==> src/rtl/xor_frame_checksum_pkg.sv <==
// Shared types and helpers for the streaming XOR frame checksum unit.
// Contents: frame FSM state enum, count-width helper function.
// No ports (package only).
package xor_chk_pkg;

  typedef enum logic [1:0] {
    IDLE  = 2'd0,
    ACCUM = 2'd1,
    HOLD  = 2'd2
  } xor_chk_state_t;

  // Bits needed to hold values 0..max inclusive.
  function automatic int count_width(input int max);
    return $clog2(max + 1);
  endfunction

endpackage

==> src/rtl/xor_frame_checksum_lane_reduce.sv <==
// xor_lane_reduce: combinational XOR fold of LANES words into one WIDTH-bit word.
// Ports: in_data (LANES*WIDTH, lane k = bits [k*WIDTH +: WIDTH]) -> out_word (WIDTH).
// Latency: zero (pure combinational); no handshake, no backpressure.
module xor_lane_reduce #(
  parameter int WIDTH = 8,
  parameter int LANES = 2
) (
  input  logic [LANES*WIDTH-1:0] in_data,
  output logic [WIDTH-1:0]       out_word
);

  always_comb begin
    out_word = '0;
    for (int k = 0; k < LANES; k++) begin
      out_word = out_word ^ in_data[k*WIDTH +: WIDTH];
    end
  end

endmodule

==> src/rtl/xor_frame_checksum.sv <==
// xor_frame_checksum: XOR-folds every word of a frame into a WIDTH-bit checksum.
// Latency: out_valid rises the cycle after the in_last beat is accepted.
// Backpressure: result held (in_ready=0) until out_ready; in_ready is registered.
// Ports: clk, reset (sync, active-high); in_valid/in_ready/in_data/in_last input
//        handshake; out_valid/out_ready/out_chk/out_beats/out_ovf result handshake;
//        out_parity only when XOR_CHK_PARITY_EN is defined.
module xor_frame_checksum
  import xor_chk_pkg::*;
#(
  parameter int WIDTH     = 8,
  parameter int LANES     = 2,
  parameter int MAX_BEATS = 16,
  localparam int CW       = count_width(MAX_BEATS)
) (
  input  logic                   clk,
  input  logic                   reset,
  input  logic                   in_valid,
  output logic                   in_ready,
  input  logic [LANES*WIDTH-1:0] in_data,
  input  logic                   in_last,
  output logic                   out_valid,
  input  logic                   out_ready,
  output logic [WIDTH-1:0]       out_chk,
  output logic [CW-1:0]          out_beats,
`ifdef XOR_CHK_PARITY_EN
  output logic                   out_parity,
`endif
  output logic                   out_ovf
);

  localparam logic [CW-1:0] MAX_CNT = CW'(MAX_BEATS);

  xor_chk_state_t   state_q, state_d;
  logic [WIDTH-1:0] acc_q, acc_d;
  logic [CW-1:0]    count_q, count_d;
  logic             ovf_q, ovf_d;
  logic             in_ready_q, in_ready_d;
  logic             out_valid_q, out_valid_d;
  logic [WIDTH-1:0] beat_val;
  logic             in_acc;
`ifdef XOR_CHK_PARITY_EN
  logic             parity_q, parity_d;
`endif

  xor_lane_reduce #(
    .WIDTH (WIDTH),
    .LANES (LANES)
  ) u_reduce (
    .in_data  (in_data),
    .out_word (beat_val)
  );

  assign in_acc = in_valid && in_ready_q;

  always_comb begin
    state_d  = state_q;
    acc_d    = acc_q;
    count_d  = count_q;
    ovf_d    = ovf_q;
`ifdef XOR_CHK_PARITY_EN
    parity_d = parity_q;
`endif
    case (state_q)
      IDLE, ACCUM: begin
        if (in_acc) begin
          acc_d = acc_q ^ beat_val;
          // Count saturates; a beat beyond the limit only marks overflow.
          if (count_q == MAX_CNT) begin
            ovf_d = 1'b1;
          end else begin
            count_d = count_q + 1'b1;
          end
          state_d = in_last ? HOLD : ACCUM;
`ifdef XOR_CHK_PARITY_EN
          parity_d = ^acc_d;
`endif
        end
      end
      HOLD: begin
        // Acc/count stay frozen in HOLD, so they double as the result registers.
        if (out_ready) begin
          state_d  = IDLE;
          acc_d    = '0;
          count_d  = '0;
          ovf_d    = 1'b0;
`ifdef XOR_CHK_PARITY_EN
          parity_d = 1'b0;
`endif
        end
      end
      default: begin
        state_d = IDLE;
      end
    endcase
    // Handshake outputs are decoded from the next state and registered.
    in_ready_d  = (state_d != HOLD);
    out_valid_d = (state_d == HOLD);
  end

  always_ff @(posedge clk) begin
    if (reset) begin
      state_q     <= IDLE;
      acc_q       <= '0;
      count_q     <= '0;
      ovf_q       <= 1'b0;
      in_ready_q  <= 1'b1;
      out_valid_q <= 1'b0;
`ifdef XOR_CHK_PARITY_EN
      parity_q    <= 1'b0;
`endif
    end else begin
      state_q     <= state_d;
      acc_q       <= acc_d;
      count_q     <= count_d;
      ovf_q       <= ovf_d;
      in_ready_q  <= in_ready_d;
      out_valid_q <= out_valid_d;
`ifdef XOR_CHK_PARITY_EN
      parity_q    <= parity_d;
`endif
    end
  end

  assign in_ready   = in_ready_q;
  assign out_valid  = out_valid_q;
  assign out_chk    = acc_q;
  assign out_beats  = count_q;
  assign out_ovf    = ovf_q;
`ifdef XOR_CHK_PARITY_EN
  assign out_parity = parity_q;
`endif

endmodule
==> config.mk <==
export PLATFORM = ihp-sg13g2
export DESIGN_NAME = xor_frame_checksum
export DESIGN_NICKNAME = d
export VERILOG_FILES = /design/src/rtl/xor_frame_checksum_pkg.sv /design/src/rtl/xor_frame_checksum_lane_reduce.sv /design/src/rtl/xor_frame_checksum.sv
export SDC_FILE = /design/constraint.sdc
export NUM_CORES = 1
export LEC_CHECK = 0
export ABC_AREA = 1
export BUFFER_PORTS_ARGS = -buffer_cell sg13g2_buf_2
export CAP_MARGIN = 20
export CORE_AREA = 35 35 98 101
export CTS_BUF_LIST = sg13g2_buf_8
export CTS_CLUSTER_DIAMETER = 150
export DETAILED_ROUTE_END_ITERATION = 6
export DIE_AREA = 0 0 133 136
export PLACE_DENSITY = 0.73
export SLEW_MARGIN = 20
export SYNTH_ARGS = -nofsm -noshare
export SYNTH_HDL_FRONTEND = slang
export SYNTH_HIERARCHICAL = 1
export SYNTH_SLANG_ARGS = --single-unit
export TNS_END_PERCENT = 20
==> constraint.sdc <==
create_clock -name clk -period 1.2 [get_ports clk]
set_input_delay 0.24 -clock clk [delete_from_list [all_inputs] [get_ports clk]]
set_output_delay 0.24 -clock clk [all_outputs]
set_load 0.01 [all_outputs]
# Word level (Yosys, flattened, before mapping)
# Cells that the tools add are included.
totals:
  wordCells: 40
  inputBits: 21
  out_inout_bits: 16
  register_bits: 18
classes:
  n_eq_ne: 9
  n_addsub: 1
  n_reduce_logical: 7
  n_bitwise: 2
  muxes: 15
ops:
  columns: ["cell", "n"]
  rows:
  - ["$mux 8", 2]
  - ["$pmux 8 s2", 1]
  - ["$xor 8x8->8", 2]
  - ["$mux 5", 3]
  - ["$ne 2x2->1 const B", 5]
  - ["$pmux 5 s2", 1]
  - ["$reduce_and 4->1", 2]
  - ["$mux 2", 3]
  - ["$add 5x1->5 const B", 1]
  - ["$eq 5x5->1 const B", 1]
  - ["$eq 2x2->1 const B", 2]
  - ["$pmux 2 s2", 1]
  - ["$mux 1", 3]
  - ["$reduce_and 3->1", 1]
  - ["$eq 2x1->1 const B", 1]
  - ["$logic_not 2->1", 1]
  - ["$pmux 1 s2", 1]
  - ["$reduce_bool 2->1", 1]
  - ["$reduce_or 2->1", 1]
  - ["$logic_and 1x1->1", 1]

# Depth between registers and ports, before layout
# Gate-level depths: netlist (run 1).
depth:
  depth_word: 4
  depth_mapped: 9
  depth_no_buf: 8

# Hierarchy
# The synthesis (run 1) kept the hierarchy.
by_module_without_submodules:
  columns: ["mod", "area_each_um2", "seq_area_each_um2", "cells_each", "instances"]
  rows:
  - ["xor_frame_checksum", 1656.5, 832.8, 114, 1]
  - ["xor_lane_reduce", 116.1, 0.0, 8, 1]

# Worst setup path after synthesis (run 1)
# No wires, ideal clock.
synth_path:
  path_kind: "reg2reg"
  start: "register state_q[1]"
  end: "register acc_q[2], in the netlist out_chk[2]"
  t_arrival_ps: 841
  period_less_slack_ps: 966
  path_buffers: 1
  t_required_ps: 1075
  setup_time_ps: 125
  setup_slack_ps: 234
  path_stages_with_launch: 9
  path_cell_list: "dfrbpq_1 nand2_2 inv_2 nand2_2 o21ai_1 buf_8 nand2_2 xor2_1 nor2_1"
synth_between:
  elab_chain_len: 4
  elab_cells_between_ends: 9
  classes_between: "eq/ne (4); mux (1); reduce/logical (4)"
synth_lines:
  columns: ["element", "line_no", "source"]
  rows:
  - ["from (decl)", "xor_frame_checksum.sv:33", "xor_chk_state_t state_q, state_d;"]
  - ["from (signal assigned)", "xor_frame_checksum.sv:112", "state_q <= state_d;"]
  - ["$eq 2x1->1 or $logic_not 2->1 (tied branches)", "xor_frame_checksum.sv:63", "case (state_q)"]
  - ["$reduce_or 2->1", "xor_frame_checksum.sv:63", null]
  - ["$ne 2x2->1 (no line) or $reduce_bool 2->1 (tied branches)", null, null]
  - ["$reduce_and 3->1 (no line)", null, null]
  - ["to (signal assigned)", "xor_frame_checksum.sv:103", "acc_q <= '0;"]
  - ["to (signal assigned)", "xor_frame_checksum.sv:113", "acc_q <= acc_d;"]
  - ["to (decl)", "xor_frame_checksum.sv:34", "logic [WIDTH-1:0] acc_q, acc_d;"]
# Several ways; a longest one is shown, not always the timed one.
# A chain may end at the register's enable or synchronous reset.

# Worst setup path after layout (run 1)
layout_path:
  start: "register state_q[1]"
  end: "register acc_q[5], in the netlist out_chk[5]"
# The elaborated chain is that of the path after synthesis.

==> key figures, run 1 <==
Placement
  • Final Wtd Congestion: 0.500
  • IO Port Bufs: 36
  • DP Cell Count: 176
  • Area after DPL: 0.00221 mm^2
  • Post-Place Worst Slack: 0.0754 ns
  • HPWL after DPL: 3.48 mm

Timing
  • Relative slew slack: 89.5%
  • RSZ-0062 raised after global routing: yes
  • Final setup fails: 0
  • Period utilisation layout: 89.1%
  • Hold Fails Final Rpt: 0
  • Fin. max-slew vios: 0
  • F_max: 935 MHz
  • Final worst slack: 0.131 ns
  • Max-fanout violation count: 0
  • Final clock skew: 0.00155 ns
  • Min cycle time layout: 1.07 ns
  • Worst-Margin Slew: 0.264 ns

Critical path
  • Crit start category: flop
  • Buffers and inverters on the worst path: 2
  • Setup CP Type: reg2reg
  • Slowest stage delay, CP: 0.24 ns
  • Most used cell, CP: nand2_2
  • Crit path max-delay family: simple AND/OR/NAND/NOR gates
  • Crit-path cells: nand2_2 > inv_2 > nand2_2 > o21ai_1 > buf_1 > nand2_1 > xor2_1 > nor2_1
  • Setup slack, reg-to-reg: 0.13 ns
  • CP max-delay cell: dfrbpq_1
  • CP required: 1.21 ns
  • Critical Path Fanout Max: 8
  • Data arrival, critical path: 1.08 ns
  • CP Capture Type: flop

Routing
  • Routed WL: 3.98 mm
  • Vias per cell: 4.66
  • Residual DRC count: 0
  • First-pass DRT Iterations: 4
  • DRT antenna net count: 0
  • Iter 0 DRT Violations: 56
  • Via count: 857
  • WL/cell: 21.6 um

Global route
  • Aggregate global-route resource usage: 3.15%
  • Number of global-route vias before repair: 927
  • Largest net degree at the start of global routing: 9
  • Initial antenna violation count: 0
  • First-pass GRT wire length: 6.09 mm
  • Total grt overflow: 0

CTS
  • Largest buffer count on any clock path: 2
  • CTS tree: built
  • CTS Root Cell: buf_8
  • Hold Buf Count CTS: 0
  • CTS clock-pin slew for the worst setup and hold paths: 0.03 ns
  • CTS Sinks: 17
  • Post-CTS Setup Inserts: 0
  • Total CTS buffers: 5
  • H-tree levels: 2
  • Clock Latency Late Sink: 0.14 ns

Power and ir drop
  • Clock Power Share: 31.3%
  • P_leak: 0.104 uW
  • Power Dens Cells: 644 mW/mm^2
  • Switching Share: 18.9%
  • Combinational share of power: 12.8%
  • Sequential share of power: 55.9%
  • Cell Int Power: 1230 uW
  • VDD IR-drop max: 0.00469 V
  • Net Switching: 286 uW

Logic synthesis
  • Synth top area share: 47.0%
  • Post-Syn Area: 0.00177 mm^2
  • Synth top area cells: dfrbpq_1 47%, xor2_1 11%, nand2_1 8.6%
  • Ys Warns: 4
  • Yosys reg bits: 17
  • Synth Flop Type: dfrbpq_1
  • Netlist cell types: 16
  • Syn_area_per_cell: 14.5 um^2
  • Cell count after synthesis: 122
  • Area leader, netlist: dfrbpq_1
  • Top cells by count, synth: 21 x nand2_1, 21 x nor2_1, 17 x dfrbpq_1, 13 x xor2_1, 10 x inv_1
  • Seq/Total Area, Yosys: 47.0%

Die
  • Die ar.: 0.0181 mm^2
  • Core area: 0.00380 mm^2
  • DIE WIDTH: 133 um
  • Num rows: 16
  • Initial Util: 46.6%
  • Die H: 136 um
  • Well Taps: 0
  • Number of top-level pins: 37

Min path
  • Worst min path class: in2reg

Flow run
  • MaxCap Viol Count: 0

Layout
  • Final Cell Area: 0.00235 mm^2
  • Final #Nets: 204
  • Final antenna diode count: 0
  • Share of layout cells above drive strength 1: 26.6%
  • Post-Layout Cell Count: 184
  • Area growth, synth to finish: 32.5%

Status
  • Status: completed
[repair_timing]
item                                    4_1_cts  5_1_grt
hold endpoints to repair                      0        0
gates resized for setup                       0        1
endpoints found under the setup margin        0        6
[worst paths after layout]
kind | startpoint | to | cells after the start
worst max-delay path | state_q[1] | out_chk[5] | 8
worst min-delay path | reset | out_beats[3] | 2
worst max register to register | state_q[1] | out_chk[5] | 8
worst min register to register | out_ovf | out_ovf | 2
[cells in the final DEF (no fill, tap or decap), drive strengths merged]
master  count
o21ai       3
dfrbpq     17
nor2       21
inv        15
nor2b       3
tiehi      17
and3        3
buf        44
nor3        8
nand2b      1
xor2       13
nand3       7
nand2      26
a21oi       6
[cells by family (layout without fill, tap and decap cells)]
group           count (synthesis)  in the layout  synth area share (%)
compound gates                  9              9                  4.61
other cells                     1             17                 0.409
simple gates                   69             69                  32.1
xor+xnor                       13             13                  10.6
flops                          17             17                  47.0
buf+inv                        13             59                  5.22
[metrics by stage]
step | utilization, % | TNS [ns] | hold slack (ns) | total power [uW]
3_3_place_gp | 58.2 | 0 | 0.274 | 1040
4_1_cts | 61.7 | 0 | 0.245 | 1530
6_report | 61.8 | 0 | 0.249 | 1510
3_5_place_dp | 58.2 | 0 | 0.285 | 1050
2_1_floorplan | - | 0 | 0.287 | 966
5_1_grt | 61.8 | -0.00380 | 0.244 | 1570
[flip-flops by register name (all words and copies together), names as in the netlist]
register	count
out_chk	8
out_ovf	1
in_ready	1
state_q	2
out_beats	5
[power groups by stage]
stage,Combinational [uW],Clock [uW],Sequential [uW]
after CTS,196,485,847
after global placement,191,0,850
after global routing,217,502,850
after detailed placement,195,0,853
final,193,473,846
after floorplan,110,0,856
[worst reg2reg max path: cells and delay by family (launching register included)]
| family | cells | stage delay [ns] |
|---|---|---|
| simple gates | 4 | 0.33 |
| flops | 1 | 0.24 |
| compound gates | 1 | 0.07 |
| buf+inv | 2 | 0.20 |
| xor+xnor | 1 | 0.10 |
[per-layer routing]
layer	vias up	wire (um)	part of all wire (%)	global-route usage (%)
Metal1	502	-	-	-
Metal2	353	2330	58	8.09
Metal3	2	1640	41	4.91
Metal4	0	19	0.48	0
Metal5	-	0	0	0
[area by class of cell]
type                            count  area (um^2)
Tie cell                           17          123
Clock inverter                      3         16.3
Fill cell                         209         1450
Clock buffer                        5          118
Sequential cell                    17          833
Timing Repair Buffer               39          350
Multi-Input combinational cell     91          840
Inverter                           12         68.9
Power figures use the tool's default switching activity.
==> run 2: changes to the inputs <==
- PLACE_DENSITY: 0.73 -> 0.74
- SYNTH_HIERARCHICAL: 1 -> default
==> key figures, run 2 <==
Layout
  • Share of layout cells above drive strength 1: 27.8% (+1.2 points)
  • Most common cell after layout, fill and taps aside: buf_2
  • Register Area: 833 um^2 (unchanged)
  • Final Core Density: 63.3% (+1.5 points)
  • Area growth, synth to finish: 32.7%
  • Final Cell Area: 0.00241 mm^2 (+2.5%)
  • Final antenna diode count: 0 (unchanged)
  • Max reg flops: 8 (unchanged)
  • FILL cells: 219 (+4.8%)
  • Area of the multi-input gates: 876 um^2 (+4.3%)
  • Final #Nets: 207 (+1.5%)
  • Most frequent cells in the layout: 36 x buf_2, 21 x nand2_1, 20 x nor2_1, 17 x dfrbpq_1, 17 x tiehi

Global route
  • First-pass GRT wire length: 6.34 mm (+4.0%)
  • Largest net degree at the start of global routing: 9 (unchanged)
  • Total grt overflow: 0 (unchanged)
  • Number of global-route vias before repair: 903 (-2.6%)
  • Aggregate global-route resource usage: 3.37% (+0.22 points)
  • Initial antenna violation count: 0 (unchanged)

Routing
  • DRT antenna net count: 0 (unchanged)
  • Detailed-routing wirelength on Metal2: 2.58 mm (+11%)
  • Vias per cell: 4.72 (+1.4%)
  • WL/cell: 22.9 um (+5.6%)
  • First-pass DRT Iterations: 4 (unchanged)
  • WL Metal3: 1.65 mm (+0.92%)
  • Metal4 Wirelength: 43 um (+130%)
  • Iter 0 DRT Violations: 30 (-46%)
  • Via count: 883 (+3.0%)
  • Routed WL: 4.27 mm (+7.3%)
  • Residual DRC count: 0 (unchanged)

Power and ir drop
  • Power Dens Cells: 638 mW/mm^2 (-0.95%)
  • Combinational share of power: 13.8% (+1.0 points)
  • VDD IR-drop max: 0.00356 V (-24%)
  • Clock Power Share: 31.0% (-0.3 points)
  • Cell Int Power: 1240 uW (+0.86%)
  • Net Switching: 298 uW (+4.2%)
  • Switching Share: 19.4% (+0.51 points)
  • P_leak: 0.0982 uW (-5.6%)
  • Sequential share of power: 55.3% (-0.6 points)

Logic synthesis
  • Post-Syn Area: 0.00181 mm^2 (+2.4%)
  • Yosys reg bits: 17 (unchanged)
  • Most frequent cell after synthesis: nand2_1
  • Syn_area_per_cell: 14.4 um^2 (-0.90%)
  • Synth top area cells: dfrbpq_1 46%, xor2_1 8.8%, nand2_1 8.4%
  • Top cells by count, synth: 21 x nand2_1, 20 x nor2_1, 17 x dfrbpq_1, 12 x inv_1, 11 x xor2_1
  • Ys Warns: 1 (-3)
  • Synth top area share: 45.9% (-1.1 points)
  • Seq/Total Area, Yosys: 45.9% (-1.1 points)
  • Area leader, netlist: dfrbpq_1
  • Cell count after synthesis: 126 (+3.3%)
  • Netlist cell types: 21 (+5)
  • Synth Flop Type: dfrbpq_1

CTS
  • Largest buffer count on any clock path: 2 (unchanged)
  • Post-CTS Setup Inserts: 0 (unchanged)
  • CTS Root Cell: buf_8
  • CTS Sinks: 17 (unchanged)
  • H-tree levels: 2 (unchanged)
  • Clock Latency Late Sink: 0.14 ns (about the same)
  • Total CTS buffers: 5 (unchanged)
  • CTS tree: built
  • Hold Buf Count CTS: 0 (unchanged)
  • CTS clock-pin slew for the worst setup and hold paths: 0.03 ns (about the same)
  • Post_cts resized: 0 (unchanged)

Die
  • DIE WIDTH: 133 um (unchanged)
  • Num rows: 16 (unchanged)
  • Number of top-level pins: 37 (unchanged)
  • Die H: 136 um (unchanged)
  • Initial Util: 47.7% (+1.1 points)
  • Die ar.: 0.0181 mm^2 (unchanged)
  • Core area: 0.00380 mm^2 (unchanged)
  • Well Taps: 0 (unchanged)

Timing
  • RSZ-0062 raised after global routing: no
  • Setup TNS: 0 ns (unchanged)
  • Final clock skew: 0.00226 ns (+0.000715 ns)
  • Final setup fails: 0 (unchanged)
  • Period utilisation layout: 89.0% (about the same)
  • Hold WS: 0.274 ns (+0.0258 ns)
  • Max-fanout violation count: 0 (unchanged)
  • F_max: 936 MHz (about the same)
  • Relative slew slack: 90.9% (+1.4 points)
  • Worst-Margin Slew: 0.229 ns (-0.0347 ns)
  • Fin. max-slew vios: 0 (unchanged)
  • Hold Fails Final Rpt: 0 (unchanged)
  • Min cycle time layout: 1.07 ns (-0.000984 ns)

Critical path
  • Crit start category: flop
  • Critical Path Fanout Max: 8 (unchanged)
  • Data arrival, critical path: 1.09 ns (about the same)
  • R2r worst-path depth: 8 (unchanged)
  • Most used cell, CP: nor2_1
  • CP max-delay cell: dfrbpq_1
  • CP Capture Type: flop
  • CP required: 1.22 ns (about the same)
  • Crit-path cells: nand2_2 > buf_1 > nor2_1 > nor2_2 > nand3_1 > nor2_1 > nor2_1 > nor2_1
  • Setup CP Type: reg2reg
  • Slowest stage delay, CP: 0.23 ns (about the same)

Placement
  • HPWL after DPL: 3.65 mm (+4.8%)
  • Area after DPL: 0.00227 mm^2 (+2.7%)
  • IO Port Bufs: 36 (unchanged)
  • Final Wtd Congestion: 0.508 (+1.6%)

Min path
  • Worst min path class: in2reg
  • Worst hold path stage count: 2 (unchanged)

Flow run
  • MaxCap Viol Count: 0 (unchanged)

Status
  • Status: completed
-- run 2: cell types whose count changed after synthesis, moves of 2 or more --
cell,before,now
nor3_1,8,4
xnor2_1,0,4
a21oi_1,6,8
and3_1,3,1
inv_1,10,12
xor2_1,13,11
-- run 2: layout make-up --
class,count,area share (%)
multi-input combinational,93,36.4
sequential,17,34.6
timing repair buffer,38,14.8
tie,17,5.12
clock buffer,5,4.90
inverter,14,3.47
clock inverter,3,0.678
-- run 2: metrics by stage --
stage | power, uW | instances | setup WS, ns
2_1_floorplan | 974 | 142 | 0.282
3_3_place_gp | 1060 | 179 | 0.155
3_5_place_dp | 1070 | 179 | 0.150
4_1_cts | 1550 | 187 | 0.122
5_1_grt | 1600 | 187 | 0.0565
6_report | 1530 | 187 | 0.132
-- run 2: power by group through the flow --
stage	logic [uW]	registers, uW	clock network [uW]
after CTS	216	849	482
after global routing	236	853	506
after global placement	207	853	0
final	211	848	475
after floorplan	115	859	0
after detailed placement	214	855	0
-- run 2: worst max-delay path: cells and delay by family, from the launching register on --
kind / cells / cell delay, ns
DFF: 1 / 0.23
buffers and inverters: 1 / 0.16
and+or+nand+nor: 7 / 0.56
-- run 2: logic make-up (layout without fill, tap and decap cells) --
| group | after synthesis | after routing | synth area share [%] |
|---|---|---|---|
| xor gates and xnor gates | 15 | 15 | 12.0 |
| and+or+nand+nor | 68 | 68 | 31.3 |
| AOI/OAI and AO/OA | 10 | 10 | 5.00 |
| DFF | 17 | 17 | 45.9 |
| other | 1 | 17 | 0.400 |
| buffers and inverters | 15 | 60 | 5.40 |
-- run 2: metal layers --
| metal | share of wire (%) | global-route usage, % | up-vias |
|---|---|---|---|
| Metal5 | 0 | 0 | - |
| Metal1 | - | - | 509 |
| Metal2 | 60 | 9.03 | 364 |
| Metal4 | 1.0 | 0 | 0 |
| Metal3 | 39 | 4.94 | 10 |
-- run 2: worst paths after layout --
kind	startpoint	end	slack, ns
worst min register to register	out_ovf	out_ovf	0.30
worst max-delay path	out_valid	out_beats[2]	0.13
worst min-delay path	reset	out_beats[3]	0.27
worst max register to register	out_valid	out_beats[2]	0.13
